$ cat src/rtl/pcm2pdm_pkg.sv
// ---------------------------------------------------------------------------
// pcm2pdm_pkg
// Shared constants, types and small helpers for the PCM-to-PDM playback path.
//   MOD_WIDTH           default signed width of the modulator integrators
//   FB_POS / FB_NEG     feedback values for a PDM '1' / '0'
//   LFSR_SEED/LFSR_TAPS dither LFSR seed and tap mask (taps 16,14,13,11)
//   player_fsm_t        playback FSM states
//   modulator_state_t   snapshot of the modulator integrators and output bit
// ---------------------------------------------------------------------------
package pcm2pdm_pkg;

    localparam int MOD_WIDTH = 24;

    localparam int FB_POS = 32767;
    localparam int FB_NEG = -32768;

    localparam logic [15:0] LFSR_SEED = 16'hACE1;
    // Tap 16 is bit 15, tap 14 is bit 13, tap 13 is bit 12, tap 11 is bit 10.
    localparam logic [15:0] LFSR_TAPS = 16'hB400;

    typedef enum logic {
        IDLE,
        RUN
    } player_fsm_t;

    typedef struct packed {
        logic signed [MOD_WIDTH-1:0] int1;
        logic signed [MOD_WIDTH-1:0] int2;
        logic                        pdmBit;
    } modulator_state_t;

    // An oversampling ratio below 2 would leave the bit counter without a
    // distinct boundary, so it is promoted to 2.
    function automatic logic [6:0] osrEffective(input logic [6:0] osr);
        return (osr < 7'd2) ? 7'd2 : osr;
    endfunction

    // Fibonacci step: shift left, feedback is the XOR of the tapped bits.
    function automatic logic [15:0] lfsrNext(input logic [15:0] s);
        return {s[14:0], ^(s & LFSR_TAPS)};
    endfunction

endpackage

$ cat src/rtl/player_audio_pipeline_if.sv
// ---------------------------------------------------------------------------
// player_audio_pipeline_if
// PCM sample stream into the playback path (valid/ready handshake).
//   pcm    signed Q1.15 sample
//   valid  pcm holds a sample
//   ready  sample buffer can accept
// Modports: master (sample source, e.g. APU FIFO), slave (player).
// ---------------------------------------------------------------------------
interface player_audio_pipeline_if;

    logic signed [15:0] pcm;
    logic               valid;
    logic               ready;

    modport master (
        output pcm,
        output valid,
        input  ready
    );

    modport slave (
        input  pcm,
        input  valid,
        output ready
    );

endinterface

$ cat src/rtl/delta_sigma_modulator.sv
// ---------------------------------------------------------------------------
// delta_sigma_modulator
// Second-order 1-bit delta-sigma modulator with saturating integrators.
// Advances one step per strobe_i.
//   clk_i     system clock
//   rst_n_i   synchronous active-low reset
//   clear_i   synchronous clear of the integrators and output bit
//   strobe_i  advance one modulator step
//   x_i       signed 16-bit modulator input
//   pdm_o     registered 1-bit output
// ---------------------------------------------------------------------------
module delta_sigma_modulator #(
    parameter int MOD_WIDTH = 24
) (
    input  logic               clk_i,
    input  logic               rst_n_i,
    input  logic               clear_i,
    input  logic               strobe_i,
    input  logic signed [15:0] x_i,
    output logic               pdm_o
);
    import pcm2pdm_pkg::*;

    // Two guard bits keep integrator + input - feedback exact before clamping.
    localparam int SW = MOD_WIDTH + 2;

    localparam logic signed [MOD_WIDTH-1:0] INT_MAX = {1'b0, {(MOD_WIDTH-1){1'b1}}};
    localparam logic signed [MOD_WIDTH-1:0] INT_MIN = {1'b1, {(MOD_WIDTH-1){1'b0}}};
    localparam logic signed [SW-1:0]        SUM_MAX = {2'b00, INT_MAX};
    localparam logic signed [SW-1:0]        SUM_MIN = {2'b11, INT_MIN};
    localparam logic signed [SW-1:0]        FB_POS_W = SW'(FB_POS);
    localparam logic signed [SW-1:0]        FB_NEG_W = SW'(FB_NEG);

    logic signed [MOD_WIDTH-1:0] r_int1;
    logic signed [MOD_WIDTH-1:0] r_int2;
    logic                        r_pdm;

    logic signed [SW-1:0]        w_fb;
    logic signed [SW-1:0]        w_sum1;
    logic signed [SW-1:0]        w_sum2;
    logic signed [MOD_WIDTH-1:0] w_int1Next;
    logic signed [MOD_WIDTH-1:0] w_int2Next;

    // Clamp to the integrator range so a full-scale input can never wrap.
    function automatic logic signed [MOD_WIDTH-1:0] satMod(input logic signed [SW-1:0] v);
        if (v > SUM_MAX) begin
            return INT_MAX;
        end else if (v < SUM_MIN) begin
            return INT_MIN;
        end else begin
            return v[MOD_WIDTH-1:0];
        end
    endfunction

    // Next integrator values; the second stage integrates the updated first
    // stage, and both subtract the feedback of the bit currently on the line.
    always_comb begin
        w_fb       = r_pdm ? FB_POS_W : FB_NEG_W;
        w_sum1     = SW'(r_int1) + SW'(x_i) - w_fb;
        w_int1Next = satMod(w_sum1);
        w_sum2     = SW'(r_int2) + SW'(w_int1Next) - w_fb;
        w_int2Next = satMod(w_sum2);
    end

    // Modulator state advances only on a strobe; clear wipes it back to zero.
    always_ff @(posedge clk_i) begin
        if (!rst_n_i || clear_i) begin
            r_int1 <= '0;
            r_int2 <= '0;
            r_pdm  <= 1'b0;
        end else if (strobe_i) begin
            r_int1 <= w_int1Next;
            r_int2 <= w_int2Next;
            r_pdm  <= ~w_int2Next[MOD_WIDTH-1];
        end
    end

    assign pdm_o = r_pdm;

endmodule

$ cat src/rtl/player_audio_pipeline.sv
// ---------------------------------------------------------------------------
// player_audio_pipeline
// PCM-to-PDM playback path: 1-entry sample buffer, zero-order hold of each
// sample for osr_i PDM bits, second-order delta-sigma modulator, and the PDM
// bit clock for the amplifier. Stereo uses two instances.
//   clk_i            system clock (single domain)
//   rst_n_i          synchronous active-low reset
//   clk_en_i         block enable; low flushes and halts everything
//   pcm_if           slave sample stream (pcm / valid / ready)
//   osr_i            PDM bits per PCM sample (values below 2 act as 2)
//   clock_divider_i  pdm_clk_o half period minus 1, in clk_i cycles
//   pdm_clk_o        PDM bit clock
//   pdm_o            PDM bitstream, changes on the falling edge of pdm_clk_o
//   underrun_o       one-cycle pulse: sample boundary in RUN with empty buffer
// Build option: define PLAYER_DITHER_EN to add +-4 LSB LFSR dither to the
// modulator input; without it the held sample is used exactly.
// ---------------------------------------------------------------------------
module player_audio_pipeline #(
    parameter int MOD_WIDTH     = 24,
    parameter int DIVIDER_WIDTH = 8
) (
    input  logic                     clk_i,
    input  logic                     rst_n_i,
    input  logic                     clk_en_i,
    player_audio_pipeline_if.slave   pcm_if,
    input  logic [6:0]               osr_i,
    input  logic [DIVIDER_WIDTH-1:0] clock_divider_i,
    output logic                     pdm_clk_o,
    output logic                     pdm_o,
    output logic                     underrun_o
);
    import pcm2pdm_pkg::*;

    logic [DIVIDER_WIDTH-1:0] r_divCnt;
    logic                     r_pdmClk;
    logic [6:0]               r_bitCnt;
    logic                     r_bufFull;
    logic signed [15:0]       r_bufData;
    logic signed [15:0]       r_curSample;
    player_fsm_t              r_state;
    logic                     r_underrun;

    logic                     w_ready;
    logic                     w_accept;
    logic                     w_strobe;
    logic                     w_boundary;
    logic [6:0]               w_osrEff;
    logic signed [15:0]       w_runSample;
    logic signed [15:0]       w_x;

    // The buffer only takes a sample while enabled and out of reset.
    assign w_ready      = clk_en_i & rst_n_i & ~r_bufFull;
    assign w_accept     = pcm_if.valid & w_ready;
    assign pcm_if.ready = w_ready;

    // A bit strobe is the cycle in which the bit clock falls; the amplifier
    // samples on the rising edge, so pdm_o is stable half a period before it.
    assign w_strobe   = clk_en_i & r_pdmClk & (r_divCnt == clock_divider_i);
    assign w_osrEff   = osrEffective(osr_i);
    assign w_boundary = w_strobe & (r_bitCnt == (w_osrEff - 7'd1));

    // Bit clock divider: count 0..clock_divider_i, then toggle and wrap.
    always_ff @(posedge clk_i) begin
        if (!rst_n_i || !clk_en_i) begin
            r_divCnt <= '0;
            r_pdmClk <= 1'b0;
        end else if (r_divCnt == clock_divider_i) begin
            r_divCnt <= '0;
            r_pdmClk <= ~r_pdmClk;
        end else begin
            r_divCnt <= r_divCnt + 1'b1;
        end
    end

    // Bit counter: counts strobes within one held sample.
    always_ff @(posedge clk_i) begin
        if (!rst_n_i || !clk_en_i) begin
            r_bitCnt <= '0;
        end else if (w_strobe) begin
            r_bitCnt <= w_boundary ? 7'd0 : r_bitCnt + 7'd1;
        end
    end

    // Buffer and playback FSM. At each boundary a full buffer moves into the
    // held sample (leaving IDLE on the first one); an empty buffer in RUN keeps
    // the old sample and flags an underrun. A load and an acceptance never
    // coincide because acceptance requires an empty buffer.
    always_ff @(posedge clk_i) begin
        if (!rst_n_i || !clk_en_i) begin
            r_state     <= IDLE;
            r_bufFull   <= 1'b0;
            r_bufData   <= '0;
            r_curSample <= '0;
            r_underrun  <= 1'b0;
        end else begin
            r_underrun <= 1'b0;
            if (w_boundary) begin
                if (r_bufFull) begin
                    r_curSample <= r_bufData;
                    r_bufFull   <= 1'b0;
                    r_state     <= RUN;
                end else if (r_state == RUN) begin
                    r_underrun <= 1'b1;
                end
            end
            if (w_accept) begin
                r_bufFull <= 1'b1;
                r_bufData <= pcm_if.pcm;
            end
        end
    end

`ifdef PLAYER_DITHER_EN
    logic [15:0]        r_lfsr;
    logic signed [16:0] w_dithered;

    // Dither LFSR steps once per PDM bit and restarts from the seed whenever
    // the block is flushed, so playback is repeatable after each enable.
    always_ff @(posedge clk_i) begin
        if (!rst_n_i || !clk_en_i) begin
            r_lfsr <= LFSR_SEED;
        end else if (w_strobe) begin
            r_lfsr <= lfsrNext(r_lfsr);
        end
    end

    // Offset of lfsr[2:0]-4 spans -4..+3; the result is clamped to 16 bits.
    assign w_dithered  = 17'(r_curSample) + $signed({14'b0, r_lfsr[2:0]}) - 17'sd4;
    assign w_runSample = (w_dithered[16] != w_dithered[15])
                       ? (w_dithered[16] ? 16'sh8000 : 16'sh7FFF)
                       : w_dithered[15:0];
`else
    assign w_runSample = r_curSample;
`endif

    // IDLE idles the line at 50% density by feeding zero.
    assign w_x = (r_state == RUN) ? w_runSample : 16'sd0;

    delta_sigma_modulator #(
        .MOD_WIDTH (MOD_WIDTH)
    ) u_modulator (
        .clk_i    (clk_i),
        .rst_n_i  (rst_n_i),
        .clear_i  (~clk_en_i),
        .strobe_i (w_strobe),
        .x_i      (w_x),
        .pdm_o    (pdm_o)
    );

    assign pdm_clk_o  = r_pdmClk;
    assign underrun_o = r_underrun;

endmodule

$ cat src/flat_wrapper.sv
// flat-port wrapper written by rule: the top's interface ports become plain ports
module player_audio_pipeline_flat import pcm2pdm_pkg::*;
#(
    parameter int MOD_WIDTH     = 24,
    parameter int DIVIDER_WIDTH = 8
)
  (clk_i, rst_n_i, clk_en_i, osr_i, clock_divider_i, pdm_clk_o, pdm_o, underrun_o, pcm_if_pcm, pcm_if_valid, pcm_if_ready);
  player_audio_pipeline_if pcm_if_i ();
  input  logic clk_i;
  input  logic rst_n_i;
  input  logic clk_en_i;
  input  logic [6:0] osr_i;
  input  logic [DIVIDER_WIDTH-1:0] clock_divider_i;
  output logic pdm_clk_o;
  output logic pdm_o;
  output logic underrun_o;
  input wire logic [$bits(pcm_if_i.pcm)-1:0] pcm_if_pcm;
  input wire logic [$bits(pcm_if_i.valid)-1:0] pcm_if_valid;
  output wire logic [$bits(pcm_if_i.ready)-1:0] pcm_if_ready;
  assign pcm_if_i.pcm = pcm_if_pcm;
  assign pcm_if_i.valid = pcm_if_valid;
  assign pcm_if_ready = pcm_if_i.ready;
  player_audio_pipeline #(.MOD_WIDTH(MOD_WIDTH), .DIVIDER_WIDTH(DIVIDER_WIDTH)) u_core (.clk_i(clk_i), .rst_n_i(rst_n_i), .clk_en_i(clk_en_i), .pcm_if(pcm_if_i), .osr_i(osr_i), .clock_divider_i(clock_divider_i), .pdm_clk_o(pdm_clk_o), .pdm_o(pdm_o), .underrun_o(underrun_o));
endmodule
$ cat config.mk
export PLATFORM = ihp-sg13g2
export DESIGN_NAME = player_audio_pipeline_flat
export DESIGN_NICKNAME = d
export VERILOG_FILES = /design/src/rtl/pcm2pdm_pkg.sv /design/src/rtl/player_audio_pipeline_if.sv /design/src/rtl/delta_sigma_modulator.sv /design/src/rtl/player_audio_pipeline.sv /design/src/flat_wrapper.sv
export SDC_FILE = /design/constraint.sdc
export NUM_CORES = 1
export LEC_CHECK = 0
export BUFFER_PORTS_ARGS = -buffer_cell sg13g2_buf_2
export CORE_MARGIN = 35
export CORE_UTILIZATION = 40
export CTS_CLUSTER_SIZE = 6
export DETAILED_ROUTE_END_ITERATION = 10
export MAX_ROUTING_LAYER = Metal4
export SYNTH_ARGS = -nofsm -noshare
export SYNTH_HDL_FRONTEND = slang
export SYNTH_SLANG_ARGS = --single-unit
export TNS_END_PERCENT = 100
$ cat constraint.sdc
create_clock -name clk_i -period 7.1 [get_ports clk_i]
set_input_delay 0.71 -clock clk_i [delete_from_list [all_inputs] [get_ports clk_i]]
set_output_delay 0.71 -clock clk_i [all_outputs]
set_load 0.03 [all_outputs]
==> metrics.yaml, run 1 <==
outcome:
  status: "finished with violations"
  violations: "max-fanout violations"
synthesis:
  synth_common_cells: "o21ai_1 (167), nor2_1 (165), nand2_1 (129)"
  synth.yosys.seq_area_share_pct: 22.70
  yosys.area.top_type: "dfrbpq_1"
  yosys-top-cells-area: "dfrbpq_1 (23%), o21ai_1 (7.0%), xnor2_1 (6.7%), nor2_1 (5.5%), nand2_1 (4.3%)"
  ys_ff_latch: 100
  syn_area_per_cell_um2: 12.44
  synth_most_common_cell: "o21ai_1"
  synth_top_area_share_pct: 22.70
  synthCells: 1735
  syn_area_um2: 21590
  yosys_warnings: 1
  ys.flop_type: "dfrbpq_1"
  ys_types: 40
global_routing:
  busiest_layer: "Metal2"
  grt_util_metal4_pct: 0.1495
  grt-ovfl-total: 0
  grt_pass1_wl_um: 71810
  grt_max_degree: 17
  antenna_found_initial: 0
  grt_util_metal2_pct: 16.47
  grtUsagemetal3_pct: 9.903
  grt_pass1_vias: 11240
  grt_use_total_pct: 8.923
placement:
  dpl.hpwl_um: 36540
  gp_congestion: 0.6194
  port_buffers: 38
  place_ws_ps: 1617
setup_path:
  cp_common_cell: "buf_1"
  regToRegSetupSlack_ps: 1490
  worstReg2RegStart: "u_core.u_modulator.pdm_o$_SDFFE_PP0P_"
  cp-startpoint: "u_core.u_modulator.pdm_o$_SDFFE_PP0P_"
  critical_path_class: "reg -> reg"
  cpPeakStageDelay_ps: 290
  cp.arrival_ps: 5770
  crit_path_top_delay_cell: "buf_1"
  crit_required_ps: 7260
  startpoint_type: "flop"
  endpoint_kind: "flop"
  cp_max_fo: 8
power:
  ir_drop_uv: 1012
  clkPwrFrac_pct: 40.4
  p_leak_uw: 2.000
  power.share.sequential_pct: 57.3
  intPower_uw: 1121
  p_sw_share_pct: 16.39
  p_comb_share_pct: 2.3
  pwr_density_cell_nw_per_um2: 61.60
  power_switching_uw: 220.1
finish:
  layout-area-overhead-vs-synth_pct: 0.9668
  antennaDiodeCount: 0
  finalNetCount: 1822
  drive_gt1_share_pct: 5.509
cts:
  cts-root-buf: "buf_8"
  clockBufferDepth: 2
  post_cts_resized: 0
  ctsHtreeMaxLevel: 4
  post-cts-setup-buffer-count: 0
  cts_buffers: 17
  cts.sinks: 100
  insertion_delay_ps: 310
  cts_tree: "done"
  clk_transition_reported_paths_ps: 30
  postCtsHoldBufs: 0
detailed_routing:
  ant_nets: 0
  wl_um: 45350
  first_pass_iters: 5
  drcViolationCount: 0
  drt_iter0_markers: 686
  vias_per_cell: 6.506
  wl_per_cell_um: 25.24
  vias: 11690
timing:
  max_slew_margin_pct: 82.43
  period_minus_slack_ps: 5610
  final.setup_skew_ps: 5.345
  worst_slack_ps: 1490
  fin_crit_sh_pct: 79.01
  hold_violations: 0
  drv_slew: 0
  drv_fanout: 1
  fmax_mhz: 178.3
  rsz0062_at_grt: "no"
  setup_tns_ps: 0
  timing.hold.ws_ps: 292.6
  worst_pin_slew_ps: 440.6
  setup_viol: 0
hold_path:
  min-delay-start: "u_core.r_bufData[3]$_SDFFE_PP0P_"
  hold_class: "reg -> reg"
die:
  core_area_um2: 52580
  io_pins: 39
  dieWidth_um: 302.3
  taps: 0
  rows: 60
  start_util_pct: 41.05
  die_h_um: 302.3
  dieArea_um2: 91390
flow_run:
  maxCapViolations: 0
## state kept, by name, summed over array words and instances, names as in the netlist
signal                     cells
u_core.u_modulator.r_int1     24
u_core.u_modulator.r_int2     24
u_core.r_bufData              16
u_core.r_curSample            16
u_core.r_divCnt                8
u_core.r_bitCnt                7
u_core.pdm_clk_o               1
u_core.r_bufFull               1
u_core.r_state                 1
u_core.u_modulator.pdm_o       1
u_core.underrun_o              1
## final timing paths
check,to,cells after the start
min reg2reg,u_core.r_bufData[3]$_SDFFE_PP0P_,2
max,u_core.u_modulator.r_int2[10]$_SDFFE_PP0P_,30
min,u_core.r_bufData[3]$_SDFFE_PP0P_,2
max reg2reg,u_core.u_modulator.r_int2[10]$_SDFFE_PP0P_,30
## cell type report
cell class / count / area [µm²]
fillers: 3393 / 30790
multi-input cells: 1327 / 13660
inverters: 70 / 384.7
flip-flops and latches: 100 / 4899
repair buffers: 171 / 1310
clock buffers: 17 / 749.3
tie cells: 100 / 725.8
clock inverters: 12 / 65.32
## routing by layer
metal / vias up / wire length (µm)
Metal1: 5985 / -
Metal2: 5315 / 23960
Metal3: 391 / 19260
Metal4: 0 / 2138
Metal5: - / 0
## power groups by stage
| stage | clock network (µW) | logic (µW) | registers, µW |
|---|---|---|---|
| 6_report | 542 | 31.5 | 769 |
| 5_1_grt | 575 | 35.9 | 768 |
| 4_1_cts | 553 | 30.9 | 768 |
| 3_5_place_dp | 0 | 30.8 | 776 |
| 3_3_place_gp | 0 | 30.1 | 776 |
| 2_1_floorplan | 0 | 19.6 | 775 |
## metrics by stage
stage	total power [µW]	utilization, %	std cells	area, µm²
after floorplan	795.0	-	1834	22300
after global placement	806.4	39.90	1768	20980
after detailed placement	807.1	39.90	1768	20980
after CTS	1353	41.45	1797	21790
after global routing	1380	41.45	1797	21790
final	1343	41.45	1797	21790
## cells in the final DEF, fill, tap and decap left out, drive strengths merged, types with 13 or more instances in the layout
cell type / netlist / final
or3: 14 / 14
nand3: 83 / 83
nor2: 165 / 165
nand2b: 35 / 35
buf: 237 / 188
dfrbpq: 100 / 100
nor3: 52 / 52
xnor2: 99 / 99
tiehi: 1 / 100
and4: 13 / 13
xor2: 47 / 47
or2: 27 / 27
a221oi: 58 / 58
and3: 22 / 22
inv: 70 / 82
nand2: 144 / 144
nand3b: 13 / 13
nand4: 37 / 37
mux2: 35 / 35
nor2b: 30 / 30
and2: 72 / 72
a21o: 31 / 31
a22oi: 41 / 41
o21ai: 167 / 167
a21oi: 122 / 122
## worst max-delay path, delay by kind of cell, from the launching register on
kind            cells  cell delay (ps)
buf+inv             9             1720
compound gates     10             1610
simple gates        8             1270
xor+xnor            3              590
flops               1              270
## logic make-up (layout without fill, tap and decap cells)
kind of cell / Yosys count / in the layout / share of synthesized area (%)
other cells: 1 / 100 / 0.03362
simple gates: 727 / 727 / 30.09
buf+inv: 307 / 270 / 13.99
xor+xnor: 146 / 146 / 9.818
compound gates: 419 / 419 / 20.43
mux: 35 / 35 / 2.942
flops: 100 / 100 / 22.70
(Power assumes the default switching activity.)
==> run 2, diff against run 1 <==
Clock period 7.1 ns to 5.7 ns, I/O delays scaled along.
==> run 2 against run 1 <==
The flow still finishes with violations (max-fanout violations). Highest routed layer unchanged. Critical path depth down 4. Clock skew up 3.5 ps. Power up 24%. Die area unchanged. Register-to-register slack worse by 960 ps. Hold slack worse by 3.2 ps. Largest cell class unchanged. Critical path type unchanged. Non-clock buffer count up 9. Routed wire length down 1.1%. Clock power up 22%.
==> metrics.yaml, run 2 (synthesis gave the netlist of run 1 again) <==
power:
  intPower_uw: 1396  # +25%
  p_sw_share_pct: 15.77  # -0.62 points
  pwr_density_cell_nw_per_um2: 75.90  # +23%
  power.share.sequential_pct: 57.7  # +0.4 points
  p_comb_share_pct: 2.3  # about the same
  clkPwrFrac_pct: 39.9  # -0.5 points
  power_switching_uw: 261.7  # +19%
  ir_drop_uv: 2873  # +180%
  p_leak_uw: 1.988  # -0.61%
setup_path:
  cp-startpoint: "u_core.u_modulator.pdm_o$_SDFFE_PP0P_"
  crit_path_top_delay_cell: "a221oi_1"
  cp_common_cell: "buf_1"
  crit_required_ps: 5880  # -1380 ps
  cp.arrival_ps: 5350  # -420 ps
  worstReg2RegStart: "u_core.u_modulator.pdm_o$_SDFFE_PP0P_"
  endpoint_kind: "flop"
  startpoint_type: "flop"
  critical_path_class: "reg -> reg"
  cp_max_fo: 8  # unchanged
  cpPeakStageDelay_ps: 460  # +170 ps
  path_delay_family: "compound AO/OA/AOI/OAI gates"
  cp.buffers_inverters: 4  # -5
placement:
  port_buffers: 38  # unchanged
  placed_cells: 1773  # +0.28%
  dpl.hpwl_um: 36400  # -0.38%
  gp_congestion: 0.6230  # +0.58%
  place_ws_ps: 650.5  # -966.5 ps
finish:
  layout_common_cells: "o21ai_1 (167), nor2_1 (165), buf_1 (139)"
  final_common_cell: "o21ai_1"
  finalNetCount: 1831  # +0.49%
  layout-area-overhead-vs-synth_pct: 1.294
  final_cell_count_no_fill: 1806  # +0.50%
  drive_gt1_share_pct: 5.648  # +0.14 points
  antennaDiodeCount: 0  # unchanged
  reg.largest.list: "u_core.u_modulator.r_int1 x24, u_core.u_modulator.r_int2 x24"
  fin_util_pct: 41.58  # +0.13 points
timing:
  fin_crit_sh_pct: 90.72  # +12 points
  drv_slew: 0  # unchanged
  timing.hold.ws_ps: 289.5  # -3.168 ps
  drv_fanout: 1  # unchanged
  period_minus_slack_ps: 5171  # -439.2 ps
  fmax_mhz: 193.4  # +8.5%
  setup_tns_ps: 0  # unchanged
  final.setup_skew_ps: 8.806  # +3.460 ps
  worst_pin_slew_ps: 532.3  # +91.70 ps
  worst_slack_ps: 529.2  # -960.8 ps
  hold_violations: 0  # unchanged
  setup_viol: 0  # unchanged
  max_slew_margin_pct: 78.77  # -3.7 points
  rsz0062_at_grt: "no"
global_routing:
  antenna_found_initial: 0  # unchanged
  grt-ovfl-total: 0  # unchanged
  grt_pass1_wl_um: 71190  # -0.86%
  grt_max_degree: 17  # unchanged
  grt_pass1_vias: 11300  # +0.59%
  grt_use_total_pct: 8.846  # -0.078 points
cts:
  postCtsHoldBufs: 0  # unchanged
  insertion_delay_ps: 310  # about the same
  cts-root-buf: "buf_8"
  clk_transition_reported_paths_ps: 30  # about the same
  cts_tree: "done"
  ctsHtreeMaxLevel: 4  # unchanged
  cts.sinks: 100  # unchanged
  post-cts-setup-buffer-count: 0  # unchanged
  clockBufferDepth: 2  # unchanged
  post_cts_resized: 0  # unchanged
  cts_buffers: 17  # unchanged
die:
  dieArea_um2: 91390  # unchanged
  taps: 0  # unchanged
  core_area_um2: 52580  # unchanged
  dieWidth_um: 302.3  # unchanged
  io_pins: 39  # unchanged
  rows: 60  # unchanged
  start_util_pct: 41.05  # unchanged
  die_h_um: 302.3  # unchanged
outcome:
  status: "finished with violations"
  violations: "max-fanout violations"
hold_path:
  hold_class: "reg -> reg"
  min-delay-start: "u_core.r_bufData[7]$_SDFFE_PP0P_"
flow_run:
  maxCapViolations: 0  # unchanged
detailed_routing:
  vias_per_cell: 6.506  # about the same
  drt_iter0_markers: 697  # +1.6%
  vias: 11750  # +0.50%
  first_pass_iters: 5  # unchanged
  ant_nets: 0  # unchanged
  wl_per_cell_um: 24.83  # -1.6%
  drcViolationCount: 0  # unchanged
  wl_um: 44840  # -1.1%
## run 2: final timing paths
check                           slack, ps                                   endpoint  depth (start not counted)
worst max-delay path                  530  u_core.u_modulator.r_int2[8]$_SDFFE_PP0P_                         26
worst min-delay path                  290           u_core.r_bufData[7]$_SDFFE_PP0P_                          2
worst max register to register        530  u_core.u_modulator.r_int2[8]$_SDFFE_PP0P_                         26
worst min register to register        290           u_core.r_bufData[7]$_SDFFE_PP0P_                          2
## run 2: area by class of cell
class	instances	area, µm²
Clock buffer	17	749.3
Clock inverter	12	65.32
Fill cell	3437	30720
Inverter	70	384.7
Multi-Input combinational cell	1327	13660
Sequential cell	100	4899
Tie cell	100	725.8
Timing Repair Buffer	180	1381
## run 2: worst register-to-register path, stage by stage (launching register included)
cell and delay [ps]:
dfrbpq_1 280, buf_1 200, buf_1 140, nand2_1 90
mux2_1 130, a221oi_1 170, xnor2_1 180, and4_1 140
a221oi_1 460, a21o_2 280, nand3_1 380, a21oi_2 250
xnor2_1 190, nor2_1 200, o21ai_1 110, o21ai_1 190
a21o_1 190, a22oi_1 130, nand4_1 120, nand4_1 170
and3_1 170, o21ai_1 110, and3_2 240, buf_1 240
buf_1 150, a21oi_2 60, nor2_1 70
## run 2: power groups by stage
stage                     Clock [µW]  Combinational [µW]  Sequential [µW]
after floorplan                    0                24.3              966
after global placement             0                37.4              967
final                            663                39.0              958
after global routing             703                44.3              957
after CTS                        677                38.0              957
after detailed placement           0                37.9              967
## run 2: routing by layer
layer | vias up | wire length, µm | track usage [%]
Metal3 | 416 | 18980 | 9.828
Metal5 | - | 0 | -
Metal4 | 0 | 2640 | 0.4485
Metal2 | 5333 | 23220 | 16.01
Metal1 | 6000 | - | -
## run 2: stage by stage
step | cell area, µm² | total power, µW
after global placement | 21020 | 1004
after floorplan | 22300 | 990.2
after global routing | 21870 | 1705
after CTS | 21830 | 1673
final | 21870 | 1660
after detailed placement | 21020 | 1005
==> run 3, diff against run 2 <==
Clock period 5.7 ns to 4.4 ns, I/O delays scaled along.
==> run 3 against run 2 <==
The flow still finishes with violations (max-fanout violations). Register-to-register slack worse by 430 ps. Routed wire length up 6.0%. Global-route usage up 0.27 points. Via count up 5.7%. Clock skew down 3.7 ps. Largest power group unchanged. Power up 30%. Sequential power up 29%. Flip-flop and latch count unchanged. Combinational power up 30%.
==> metrics.yaml, run 3 (synthesis gave the netlist of run 1 again) <==
placement:
  place_ws_ps: -64.79  # -715.3 ps
  gp_congestion: 0.6373  # +2.3%
  dpl.hpwl_um: 37080  # +1.9%
  placed_cell_area_um2: 21610  # +2.8%
  port_buffers: 38  # unchanged
detailed_routing:
  drt_iter0_markers: 798  # +14%
  wl_metal2_um: 24670  # +6.2%
  top_layer: "Metal4"
  wl_metal4_um: 2614  # -0.98%
  wl_um: 47540  # +6.0%
  vias: 12420  # +5.7%
  first_pass_iters: 4  # -1
  wl_per_cell_um: 24.18  # -2.6%
  ant_nets: 0  # unchanged
  wl_metal3_um: 20250  # +6.7%
  vias_per_cell: 6.316  # -2.9%
  drcViolationCount: 0  # unchanged
die:
  start_util_pct: 41.05  # unchanged
  dieWidth_um: 302.3  # unchanged
  dieArea_um2: 91390  # unchanged
  rows: 60  # unchanged
  die_h_um: 302.3  # unchanged
  taps: 0  # unchanged
  io_pins: 39  # unchanged
  core_area_um2: 52580  # unchanged
cts:
  clockBufferDepth: 2  # unchanged
  cts-root-buf: "buf_8"
  cts_tree: "done"
  postCtsHoldBufs: 0  # unchanged
  cts_buffers: 17  # unchanged
  clk_transition_reported_paths_ps: 30  # about the same
  insertion_delay_ps: 310  # about the same
  ctsHtreeMaxLevel: 4  # unchanged
  cts.sinks: 100  # unchanged
global_routing:
  grt_max_degree: 17  # unchanged
  antenna_found_initial: 0  # unchanged
  grt_pass1_wl_um: 73090  # +2.7%
  grt_pass1_vias: 11690  # +3.4%
  grt-ovfl-total: 0  # unchanged
  grt_use_total_pct: 9.114  # +0.27 points
setup_path:
  reg2reg_to: "u_core.u_modulator.r_int2[0]$_SDFFE_PP0P_"
  cpPeakStageDelay_ps: 280  # -180 ps
  endpoint_kind: "flop"
  cp.arrival_ps: 4470  # -880 ps
  startpoint_type: "flop"
  worstReg2RegStart: "u_core.u_modulator.r_int1[13]$_SDFFE_PP0P_"
  path_delay_family: "compound AO/OA/AOI/OAI gates"
  cp.buffers_inverters: 3  # -1
  cp_max_fo: 8  # unchanged
  crit_path_top_delay_cell: "a221oi_1"
  critical_path_class: "reg -> reg"
  cp-startpoint: "u_core.u_modulator.r_int1[13]$_SDFFE_PP0P_"
  regToRegSetupSlack_ps: 100  # -430 ps
  crit_required_ps: 4560  # -1320 ps
  reg2reg_depth: 25  # -3.8%
  cp_common_cell: "a221oi_1"
power:
  p_leak_uw: 1.916  # -3.6%
  pwr_density_cell_nw_per_um2: 92.44  # +22%
  ir_drop_uv: 4348  # +51%
finish:
  drive_gt1_share_pct: 8.952  # +3.3 points
  antennaDiodeCount: 0  # unchanged
  layout_common_cells: "buf_1 (249), o21ai_1 (167), nor2_1 (162)"
  final_area_um2: 23380  # +6.9%
  final_common_cell: "buf_1"
  reg.largest.list: "u_core.u_modulator.r_int1 x24, u_core.u_modulator.r_int2 x24"
  layout-area-overhead-vs-synth_pct: 8.330
  finalNetCount: 1991  # +8.7%
outcome:
  status: "finished with violations"
  violations: "max-fanout violations"
timing:
  setup_viol: 0  # unchanged
  max_slew_margin_pct: 83.93  # +5.2 points
  worst_slack_ps: 96.50  # -432.7 ps
  drv_fanout: 1  # unchanged
  period_minus_slack_ps: 4303  # -867.3 ps
  worst_pin_slew_ps: 402.8  # -129.5 ps
  fmax_mhz: 232.4  # +20%
  hold_violations: 0  # unchanged
  fin_crit_sh_pct: 97.81  # +7.1 points
  drv_slew: 0  # unchanged
  final.setup_skew_ps: 5.124  # -3.681 ps
hold_path:
  min-delay-start: "u_core.r_bufData[9]$_SDFFE_PP0P_"
  hold_class: "reg -> reg"
  hold_end: "u_core.r_bufData[9]$_SDFFE_PP0P_"
  hold_depth: 2  # unchanged
flow_run:
  maxCapViolations: 0  # unchanged
-- run 3: cell types whose count changed in the layout (fill, tap and decap cells not counted), sizes merged --
cell,before,now
buf,197,357
-- run 3: worst max-delay path by stage --
stage          cells after the start                                          to
2_1_floorplan                     31   u_core.u_modulator.r_int2[7]$_SDFFE_PP0P_
3_3_place_gp                      26   u_core.u_modulator.r_int2[4]$_SDFFE_PP0P_
3_5_place_dp                      27   u_core.u_modulator.r_int2[7]$_SDFFE_PP0P_
4_1_cts                           27   u_core.u_modulator.r_int2[7]$_SDFFE_PP0P_
5_1_grt                           27  u_core.u_modulator.r_int2[20]$_SDFFE_PP0P_
6_report                          25   u_core.u_modulator.r_int2[0]$_SDFFE_PP0P_
-- run 3: timing repair --
| action | 4_1_cts | 5_1_grt |
|---|---|---|
| pin swaps | 3 | 71 |
| setup endpoints to repair | 22 | 25 |
| gates resized for setup | 5 | 42 |
| setup buffers | 3 | 102 |
-- run 3: metrics by stage --
stage          power (µW)  instances  setup TNS [ps]  hold slack, ps  util [%]
2_1_floorplan        1283       1834               0           266.4         -
3_3_place_gp         1302       1832               0           278.7     41.10
3_5_place_dp         1303       1832          -351.5           283.7     41.10
4_1_cts              2180       1864               0           270.0     42.71
5_1_grt              2223       1966           -2214           274.5     44.47
6_report             2162       1966               0           292.2     44.47
-- run 3: report_power, final --
part | switching [µW] | internal [µW]
combinational | 33.6 | 17.0
sequential | 2.64 | 1240
clock | 315 | 553
total | 352 | 1810
-- run 3: final cells by class --
class	instances	area [µm²]
Inverter	70	384.7
Fill cell	3331	29200
Clock buffer	17	749.3
Timing Repair Buffer	340	2812
Clock inverter	12	65.32
Sequential cell	100	4903
Multi-Input combinational cell	1327	13740
Tie cell	100	725.8
-- run 3: worst min-delay path: stages (launching register included) --
cell	delay (ps)
dfrbpq_1	180
nand3_1	40
o21ai_1	40
-- run 3: metal layers --
layer / GRT usage, % / vias to the layer above
Metal1: - / 6328
Metal2: 16.36 / 5659
Metal3: 10.38 / 431
Metal4: 0.2943 / 0
Metal5: - / -
